`src/rtl/cgra_config_loader.sv`:
```
// cgra_config_loader
//
// Loads a PE block's configuration scan chain bit-serially from a host
// word stream. While it shifts, it captures the bits that leave the chain
// and returns them as readback words.
//
// Ports
//   clk          in   single clock; the loader and the chain shift on its rising edge
//   reset        in   asynchronous, active-low reset
//   start        in   begins a load while IDLE
//   clear_first  in   sampled with start; runs the chain-reset phase before loading
//   s_data       in   host config word, bit 0 shifted first
//   s_valid      in   s_data valid
//   s_ready      out  a word is accepted this cycle (LOAD state only)
//   cfg_reset    out  chain config_reset (held 2 cycles in CLEAR)
//   cfg_shift    out  chain shift enable / config_clk gate (registered)
//   cfg_in       out  chain config_in (registered)
//   cfg_out_in   in   chain config_out
//   rb_data      out  readback word, bit 0 = first bit out of the chain
//   rb_valid     out  one-cycle strobe for rb_data
//   busy         out  high whenever the FSM is not IDLE
//   done         out  one-cycle pulse at the end of a load
module cgra_config_loader #(
  parameter int CHAIN_LEN = 64,
  parameter int WORD      = 32
) (
  input  logic            clk,
  input  logic            reset,
  input  logic            start,
  input  logic            clear_first,
  input  logic [WORD-1:0] s_data,
  input  logic            s_valid,
  output logic            s_ready,
  output logic            cfg_reset,
  output logic            cfg_shift,
  output logic            cfg_in,
  input  logic            cfg_out_in,
  output logic [WORD-1:0] rb_data,
  output logic            rb_valid,
  output logic            busy,
  output logic            done
);

  localparam int NW  = (CHAIN_LEN + WORD - 1) / WORD;
  localparam int R   = CHAIN_LEN - WORD * (NW - 1);
  localparam int WCW = (NW > 1) ? $clog2(NW) : 1;

  // Bit-counter value on the final shift edge of a full / final word.
  localparam logic [5:0] LAST_FULL = 6'(WORD - 1);
  localparam logic [5:0] LAST_PART = 6'(R - 1);

  localparam logic [2:0] S_IDLE  = 3'd0;
  localparam logic [2:0] S_CLEAR = 3'd1;
  localparam logic [2:0] S_LOAD  = 3'd2;
  localparam logic [2:0] S_SHIFT = 3'd3;
  localparam logic [2:0] S_DONE  = 3'd4;

  logic [2:0]      state_q,     state_d;
  logic [5:0]      bitcnt_q,    bitcnt_d;
  logic [WCW-1:0]  wcnt_q,      wcnt_d;
  logic [WORD-1:0] sreg_q,      sreg_d;
  logic [WORD-1:0] rbsr_q,      rbsr_d;
  logic [WORD-1:0] rb_data_q,   rb_data_d;
  logic            rb_valid_q,  rb_valid_d;
  logic            cfg_shift_q, cfg_shift_d;
  logic            cfg_in_q,    cfg_in_d;

  logic            last_word;
  logic [5:0]      last_bit;

  assign last_word = (wcnt_q == WCW'(NW - 1));
  assign last_bit  = last_word ? LAST_PART : LAST_FULL;

  always_comb begin
    state_d     = state_q;
    bitcnt_d    = bitcnt_q;
    wcnt_d      = wcnt_q;
    sreg_d      = sreg_q;
    rbsr_d      = rbsr_q;
    rb_data_d   = rb_data_q;
    rb_valid_d  = 1'b0;
    cfg_shift_d = 1'b0;
    cfg_in_d    = 1'b0;

    case (state_q)
      S_IDLE: begin
        bitcnt_d = '0;
        wcnt_d   = '0;
        if (start) begin
          state_d = clear_first ? S_CLEAR : S_LOAD;
        end
      end

      // The bit counter doubles as the 2-cycle chain-reset timer.
      S_CLEAR: begin
        if (bitcnt_q[0]) begin
          state_d  = S_LOAD;
          bitcnt_d = '0;
        end else begin
          bitcnt_d = bitcnt_q + 6'd1;
        end
      end

      // Bit 0 goes straight to cfg_in so the first shift cycle follows
      // the handshake immediately; the rest waits in the shift register.
      S_LOAD: begin
        if (s_valid) begin
          state_d     = S_SHIFT;
          sreg_d      = s_data >> 1;
          cfg_in_d    = s_data[0];
          cfg_shift_d = 1'b1;
          bitcnt_d    = '0;
          rbsr_d      = '0;
        end
      end

      // Every edge here is a chain shift edge: capture config_out at the
      // position of the bit being shifted, so a short final word leaves its
      // upper readback bits at zero.
      S_SHIFT: begin
        rbsr_d[bitcnt_q[4:0]] = cfg_out_in;
        if (bitcnt_q == last_bit) begin
          rb_data_d  = rbsr_d;
          rb_valid_d = 1'b1;
          bitcnt_d   = '0;
          if (last_word) begin
            state_d = S_DONE;
          end else begin
            state_d = S_LOAD;
            wcnt_d  = wcnt_q + WCW'(1);
          end
        end else begin
          cfg_shift_d = 1'b1;
          cfg_in_d    = sreg_q[0];
          sreg_d      = sreg_q >> 1;
          bitcnt_d    = bitcnt_q + 6'd1;
        end
      end

      S_DONE: begin
        state_d  = S_IDLE;
        bitcnt_d = '0;
        wcnt_d   = '0;
      end

      default: state_d = S_IDLE;
    endcase
  end

  always_ff @(posedge clk or negedge reset) begin
    if (!reset) begin
      state_q     <= S_IDLE;
      bitcnt_q    <= '0;
      wcnt_q      <= '0;
      sreg_q      <= '0;
      rbsr_q      <= '0;
      rb_data_q   <= '0;
      rb_valid_q  <= 1'b0;
      cfg_shift_q <= 1'b0;
      cfg_in_q    <= 1'b0;
    end else begin
      state_q     <= state_d;
      bitcnt_q    <= bitcnt_d;
      wcnt_q      <= wcnt_d;
      sreg_q      <= sreg_d;
      rbsr_q      <= rbsr_d;
      rb_data_q   <= rb_data_d;
      rb_valid_q  <= rb_valid_d;
      cfg_shift_q <= cfg_shift_d;
      cfg_in_q    <= cfg_in_d;
    end
  end

  assign s_ready   = (state_q == S_LOAD);
  assign cfg_reset = (state_q == S_CLEAR);
  assign busy      = (state_q != S_IDLE);
  assign done      = (state_q == S_DONE);
  assign cfg_shift = cfg_shift_q;
  assign cfg_in    = cfg_in_q;
  assign rb_data   = rb_data_q;
  assign rb_valid  = rb_valid_q;

endmodule

```
`config.mk`:
```
export PLATFORM = asap7
export DESIGN_NAME = cgra_config_loader
export DESIGN_NICKNAME = d
export VERILOG_FILES = /design/src/rtl/cgra_config_loader.sv
export SDC_FILE = /design/constraint.sdc
export NUM_CORES = 1
export LEC_CHECK = 0
export BUFFER_PORTS_ARGS = -buffer_cell BUFx4_ASAP7_75t_R
export CAP_MARGIN = 5
export CORE_ASPECT_RATIO = 0.7
export CORE_MARGIN = 1
export CORE_UTILIZATION = 59
export CORNER = WC
export DETAILED_ROUTE_END_ITERATION = 8
export PLACE_DENSITY = 0.82
export SETUP_SLACK_MARGIN = 50.0
export SYNTH_ARGS = -nofsm -noshare
export SYNTH_HDL_FRONTEND = slang
export SYNTH_SLANG_ARGS = --single-unit
```
`constraint.sdc`:
```
# times in ps, capacitances in fF
create_clock -name clk -period 620 [get_ports clk]
set_input_delay 62 -clock clk [delete_from_list [all_inputs] [get_ports clk]]
set_output_delay 62 -clock clk [all_outputs]
set_load 10 [all_outputs]
```
=== After elaboration in Yosys (flattened, before gate mapping) ===
Index checks and enable logic that the tools add are counted.

* Register bits: 109
* Input bits: 38
* Output and inout bits: 39
* Logic and storage cells: 66

* Add/sub/neg operators: 2
* Magnitude comparators: 2
* Equality and inequality tests: 10
* Muxes and demuxes: 30
* Reductions and logical operators: 13

{| class="wikitable"
|+ Operators with widths
! kind !! number
|-
| $pmux 32 s2 || 2
|-
| $mux 32 || 3
|-
| $bwmux 32 || 1
|-
| $pmux 6 s4 || 1
|-
| $mux 6 || 3
|-
| $mux 3 || 5
|-
| $pmux 3 s4 || 1
|-
| $mux 1 || 9
|-
| $ne 2x2->1 const B || 4
|-
| $reduce_and 2->1 || 4
|-
| $add 6x1->6 const B || 1
|-
| $eq 3x2->1 const B || 2
|-
| $eq 6x5->1 const B || 1
|-
| $lt 5x6->1 const B || 1
|-
| $pmux 1 s2 || 3
|-
| $demux 1 s5 || 1
|-
| $ge 5x1->1 const B || 1
|-
| $reduce_and 4->1 || 1
|-
| $reduce_bool 2->1 || 2
|-
| $reduce_bool 4->1 || 1
|-
| $eq 3x1->1 const B || 1
|-
| $eq 3x3->1 const B || 1
|-
| $logic_not 3->1 || 1
|-
| $reduce_and 3->1 || 1
|-
| other kinds (6) || 6
|}

=== Longest topological paths before layout ===
Gate-level depths: netlist (run 1).

* Depth in word-level cells: 6
* Gate-level depth with buffers: 8

=== Least setup slack after synthesis (run 1) ===
No wires, ideal clock.

* Path type: reg-to-reg
* Start point: reg bitcnt_q[4]
* End point: reg rb_data_q[21] (netlist: rb_data[21])
* Arrival time: 415.7 ps
* Data required time: 585.8 ps
* Setup slack: 170.1 ps
* Cell stages (with the launch flop): 8
* Cells stage by stage: DFFASRHQNx1 > BUFx3 > OR5x1 > OR5x1 > BUFx3 > BUFx3 > NAND2x1 > OA21x2

* Cells in the longest elaborated chain, start to end: 5

{| class="wikitable"
|+ RTL lines
! item !! RTL line !! text
|-
| from (decl) || 59 || <nowiki>logic [5:0] bitcnt_q, bitcnt_d;</nowiki>
|-
| from (signal assigned) || 163 || <nowiki>bitcnt_q <= bitcnt_d;</nowiki>
|-
| $lt 5x6->1 (implied by the code) / $ge 5x1->1 (equally long branches) || 121 || <nowiki>rbsr_d[bitcnt_q[4:0]] = cfg_out_in;</nowiki>
|-
| $logic_and 1x1->1 (implied by the code) || 121 ||
|-
| $mux 1 (implied by the code) || 121 ||
|-
| $demux 1 s5 || 121 ||
|-
| $bwmux 32 || 121 ||
|-
| to (signal assigned) || 167 || <nowiki>rb_data_q <= rb_data_d;</nowiki>
|-
| to (decl) || 63 || <nowiki>logic [WORD-1:0] rb_data_q, rb_data_d;</nowiki>
|}

Parallel ways exist; a longest one is shown, timed or not.
A chain may end at the register's enable or synchronous reset.

=== Worst setup path in the final report (run 1) ===
* Start point: reg state_q[2]
* End point: reg sreg_q[1]

* Cells in the longest elaborated chain, start to end: 3

{| class="wikitable"
|+ RTL lines
! item !! RTL line !! text
|-
| from (decl) || 58 || <nowiki>logic [2:0] state_q, state_d;</nowiki>
|-
| from (signal assigned) || 162 || <nowiki>state_q <= state_d;</nowiki>
|-
| $eq 3x2->1 || 85 || <nowiki>case (state_q)</nowiki>
|-
| $ne 2x2->1 (no line) / $reduce_bool 2->1 (equally long branches) || -- ||
|-
| $reduce_and 3->1 (no line) || -- ||
|-
| to (signal assigned) || 165 || <nowiki>sreg_q <= sreg_d;</nowiki>
|-
| to (decl) || 61 || <nowiki>logic [WORD-1:0] sreg_q, sreg_d;</nowiki>
|}

Parallel ways exist; a longest one is shown, timed or not.

==> flow_summary.toml, run 1 <==
[placement]
port_buffers = 76
dp_hpwl_microns = 1199
gp_congestion = 0.5480
place_inst = 815

[clock_tree]
cts.sinks = 107
path_clk_slew_ps = 42
clk_path_buf_depth = 2
cts_tree = "built"
clockRootBuffer = "BUFx4"
clk_latency_ps = 99
cts_max_level = 3
cts_setup_buffers = 0
cts_buffers = 9

[critical_path]
startpoint_type = "flop"
ff2ff_path_depth = 4
crit_required_ps = 704
crit_path_end_kind = "flop"
crit_arrival_ps = 611
critical_path_class = "flop to flop"
r2r_slack_ps = 93
worstPathMaxFanout = 35

[finish]
antenna_cells = 0
drive_above_1_share = 0.2536
instances_no_fill = 849
final_cell_mix = "DFFASRHQNx1 (107), TIEHIx1 (107), BUFx4 (85)"
fin_nets = 807
syn_to_final_growth_pct = 13.69

[yosys]
yosysWarnings = 1
synth_fa_ha_area_frac = 0
synth_xor_xnor_area_share = 0
synth_area_per_cell_sq_um = 0.1437
synthArstFlopShare = 1.000
ys_seq_area_frac = 0.4495
synth-simple-area-share = 0.1900
synth_comb_area_leader = "compound AO/OA/AOI/OAI gates"
ys_types = 32
synth_ff_type = "DFFASRHQNx1"
synth-seq-cells = 107
synth_compound_area_frac = 0.2500
syn_area_sq_um = 90.24
synthCells = 628

[global_route]
grt_max_degree = 60
grt_pass1_wl_microns = 2839
track_usage = 0.1038
grt_pass1_vias = 5886
gr-total-overflow = 0

[floorplanning]
die_h_microns = 12.35
initial_core_util = 0.5966
die_w_microns = 16.78
die-area_sq_um = 207.2
coreArea_sq_um = 151.3
ios = 77
rows = 38

[routing]
detail_route.wl_per_cell_microns = 2.054
drt_iter0_markers = 171
ant_nets = 0
routed_wl_microns = 1744
viasPerCell = 7.715
first_pass_iters = 4
num_vias = 6550
drcViolationCount = 0

[sta]
finClkSkew_ps = 7.869
finalCritPeriodShare = 0.8503
hold_ws_ps = 2.755
slew_headroom = 0.3240
tns_ps = 0
finalHoldViolCount = 0
rsz0062_at_grt = "no"
tightestPinTransition_ps = 216.3
max_freq_mhz = 1897
layout_min_cycle_time_ps = 527.2
setup_viol = 0
slew_violations = 0

[min_path]
hold_class = "primary input to flop"
whs_path_depth = 3

[power]
p_per_area_nw_per_um2 = 6488
peakVddDrop_mv = 2.439
power_uw = 665.5
leakagePower_nw = 1095

[run_status]
outcome = "finished, final reports clean"

[run]
maxCapViolCount = 0
==> power by group <==
part | switching [mW] | leakage, nW | internal [mW]
logic | 0.207 | 842 | 0.133
registers | 0.0320 | 224 | 0.207
clock network | 0.0487 | 28.6 | 0.0372
total | 0.287 | 1100 | 0.377
==> worst max-delay path: stages, from the launching register on <==
cell and delay (ps):
DFFASRHQNx1 153, AND3x1 70, BUFx3 81, AND2x2 136, AOI221x1 62
==> timing repair <==
item                                   in CTS  in global routing
hold buffers                                4                 15
resized for setup                           0                  0
endpoints found under the hold margin       4                 16
==> registers in the layout (all words and copies together), names as in the netlist <==
signal,cells
cfg_shift,1
rb_valid,1
rbsr_q,31
state_q,3
last_word,1
sreg_q,31
cfg_in,1
rb_data,32
bitcnt_q,6
==> final timing paths <==
kind,start,endpoint
min reg2reg,rb_data[16],rb_data[16]
max in group asynchronous,reset,rb_data[25]
max reg2reg,state_q[2],sreg_q[1]
min,s_data[4],sreg_q[3]
max,state_q[2],sreg_q[1]
min in group asynchronous,reset,sreg_q[8]
==> per-layer routing <==
layer	up-vias	wire length (microns)	track usage
M2	3571	607	0.2529
M3	531	860	0.2060
M6	0	0	0
M1	2365	-	-
M4	83	221	0.02872
M7	-	0	0
M5	0	55	0.02238
==> logic make-up after synthesis <==
| kind of cell | after synthesis |
|---|---|
| simple gates | 183 |
| compound gates | 174 |
| buf+inv | 163 |
| flops | 107 |
| other cells | 1 |
==> metrics by stage <==
step,utilization,cell area (sq um),worst slack [ps]
finish,0.6782,102.6,92.84
global route,0.6782,102.6,71.90
CTS,0.6710,101.5,99.19
detailed placement,0.6579,99.51,105.7
global placement,0.6579,99.51,117.4
floorplan,-,94.87,170.1
==> final cells by class <==
cell class,count,area [sq um]
Inverter,79,3.485
Fill cell,765,48.67
Clock inverter,1,0.07290
Clock buffer,14,1.618
Tie cell,107,4.680
Sequential cell,107,40.56
Tap cell,76,2.216
Timing Repair Buffer,108,10.25
Multi-Input combinational cell,357,39.70
==> Yosys cell counts (5+ instances only) <==
| master | instances | area share |
|---|---|---|
| OAI22x1 | 6 | 0.0097 |
| AO32x1 | 29 | 0.037 |
| AND4x1 | 10 | 0.011 |
| AND5x1 | 17 | 0.022 |
| OR4x1 | 13 | 0.015 |
| INVx1 | 78 | 0.038 |
| OR5x1 | 8 | 0.010 |
| OR3x1 | 11 | 0.011 |
| AND3x1 | 12 | 0.012 |
| OA21x2 | 28 | 0.032 |
| AOI21x1 | 5 | 0.0065 |
| AND2x2 | 26 | 0.025 |
| BUFx2 | 78 | 0.063 |
| NOR2x1 | 44 | 0.043 |
| DFFASRHQNx1 | 107 | 0.45 |
| OA31x2 | 8 | 0.019 |
| AO21x1 | 50 | 0.048 |
| NAND2x1 | 37 | 0.036 |
| AOI221x1 | 30 | 0.068 |
| OAI21x1 | 5 | 0.0065 |
(Power assumes the default switching activity.)
==> run 2: changes to the inputs <==
--- a/config.mk
+++ b/config.mk
@@ -13,7 +13,8 @@
 export CORNER = WC
 export DETAILED_ROUTE_END_ITERATION = 8
 export PLACE_DENSITY = 0.82
-export SETUP_SLACK_MARGIN = 50.0
+export REMOVE_ABC_BUFFERS = 1
+export SETUP_SLACK_MARGIN = 10.0
 export SYNTH_ARGS = -nofsm -noshare
 export SYNTH_HDL_FRONTEND = slang
 export SYNTH_SLANG_ARGS = --single-unit
==> flow_summary.toml, run 2 (synthesis gave the netlist of run 1 again) <==
[run_status]
outcome = "finished, final reports clean"

[critical_path]
crit_start = "state_q[2]"
timing.rr.start = "state_q[2]"
crit_required_ps = 693
cp.depth = 5
critical_path_class = "flop to flop"
slowest_delay_ps = 156
crit_path_end = "rb_data[30]"
path_cells = "INVx1, OR5x1, BUFx3, NAND2x1, OA31x2"
ff2ff_path_depth = 5
startpoint_type = "flop"
r2r_slack_ps = 101
cp_num_buf_inv = 2
worstPathMaxFanout = 41
cpLargestDelayFamily = "flip-flops"
cpMaxStageDelayCell = "DFFASRHQNx1"
r2r_end = "rb_data[30]"
crit_path_end_kind = "flop"
crit_arrival_ps = 592

[clock_tree]
cts.repair.resized = 0
clk_path_buf_depth = 2
cts_setup_buffers = 0
cts_tree = "built"
cts.sinks = 107
clockRootBuffer = "BUFx4"
path_clk_slew_ps = 46
clk_latency_ps = 100
cts_buffers = 9
cts_max_level = 3

[finish]
final_cell_mix = "DFFASRHQNx1 (107), TIEHIx1 (107), BUFx4 (85)"
instances_no_fill = 865
largest_reg_flops = 32
syn_to_final_growth_pct = 14.86
drive_above_1_share = 0.2687
register_area_sq_um = 40.56
fin_area_sq_um = 103.6
fin_nets = 822
antenna_cells = 0
multi_input_area_sq_um = 39.70
fill_cells = 784

[power]
p_int_uw = 374.2
p_per_area_nw_per_um2 = 6427
leakagePower_nw = 1107
swShare = 0.4367
power_frac_seq = 0.358
clkPwrFrac = 0.131
power.switching_uw = 290.9
peakVddDrop_mv = 2.410
comb_power_share = 0.511

[global_route]
track_usage = 0.1057
grt_max_degree = 68
grt_pass1_vias = 5947
grt_pass1_wl_microns = 2879
gr-total-overflow = 0

[routing]
detail_route.wl_per_cell_microns = 2.052
routed_wl_microns = 1775
first_pass_iters = 4
highest_layer = "M5"
m2_length_microns = 621
viasPerCell = 7.627
ant_nets = 0
drcViolationCount = 0
num_vias = 6597
wl_m4_microns = 210
drt_iter0_markers = 185
wl_m3_microns = 882

[floorplanning]
initial_core_util = 0.5966
coreArea_sq_um = 151.3
ios = 77
die_w_microns = 16.78
die_h_microns = 12.35
rows = 38
die-area_sq_um = 207.2

[placement]
place_inst = 816
gp_congestion = 0.5657
port_buffers = 76
dp_hpwl_microns = 1181
place_area_sq_um = 99.51

[sta]
layout_min_cycle_time_ps = 519.0
rsz0062_at_grt = "no"
slew_violations = 0
tightestPinTransition_ps = 224.7
setup_viol = 0
slew_headroom = 0.2977
max_freq_mhz = 1927
finClkSkew_ps = 7.118
finalHoldViolCount = 0
finalCritPeriodShare = 0.8372

[min_path]
hold_class = "primary input to flop"
min_from = "s_data[29]"

[run]
maxCapViolCount = 0
run 2: cell types whose count changed in the layout (fill, tap and decap cells not counted):
cell    change
BUFx8       -2
BUFx10      +1
INVx3       +1
INVx4       +3
BUFx6f      -1
BUFx2      +14
run 2: final cells by class:
type,count,share of cell area
Inverter,79,0.03362
Sequential cell,107,0.3913
Clock buffer,11,0.01280
Tap cell,76,0.02138
Multi-Input combinational cell,357,0.3830
Clock inverter,5,0.003939
Timing Repair Buffer,123,0.1087
Tie cell,107,0.04515
run 2: how the worst min path moves through the flow:
stage                        to  slack (ps)  depth (start not counted)
floorplan           bitcnt_q[0]          34                          0
global placement    rb_data[19]          84                          1
detailed placement  rb_data[19]          85                          1
CTS                  sreg_q[25]         0.5                          3
global route         sreg_q[30]           1                          2
finish               sreg_q[28]           6                          3
run 2: per-stage QoR:
| step | worst slack [ps] | util | TNS (ps) | power, mW | hold WS (ps) |
|---|---|---|---|---|---|
| finish | 101.0 | 0.6853 | 0 | 0.6662 | 5.828 |
| global route | 93.27 | 0.6853 | 0 | 0.6898 | 1.280 |
| CTS | 118.3 | 0.6829 | 0 | 0.6636 | 0.5087 |
| detailed placement | 124.9 | 0.6579 | 0 | 0.5750 | 85.09 |
| global placement | 141.6 | 0.6579 | 0 | 0.5677 | 84.16 |
| floorplan | -213.8 | - | -8389 | 0.5090 | 33.75 |
run 2: worst register-to-register path: stages, from the launching register on:
cell,delay (ps)
DFFASRHQNx1,156
INVx1,61
OR5x1,78
BUFx3,82
NAND2x1,67
OA31x2,48
run 2: power groups by stage:
stage | clock network, mW | registers, mW | logic, mW
final | 0.0875 | 0.238 | 0.340
after global routing | 0.0927 | 0.242 | 0.356
after CTS | 0.0887 | 0.238 | 0.337
after detailed placement | 0 | 0.242 | 0.333
after global placement | 0 | 0.241 | 0.326
after floorplan | 0 | 0.259 | 0.250
run 2: timing repair:
action,CTS,global route
setup endpoints to repair,0,0
hold buffers,28,5
endpoints found under the hold margin,67,6
run 2: per-layer routing:
layer / vias to the layer above / track usage
M1: 2396 / -
M2: 3583 / 0.2531
M3: 553 / 0.2102
M4: 65 / 0.02664
M5: 0 / 0.03024
M6: 0 / 0
M7: - / 0
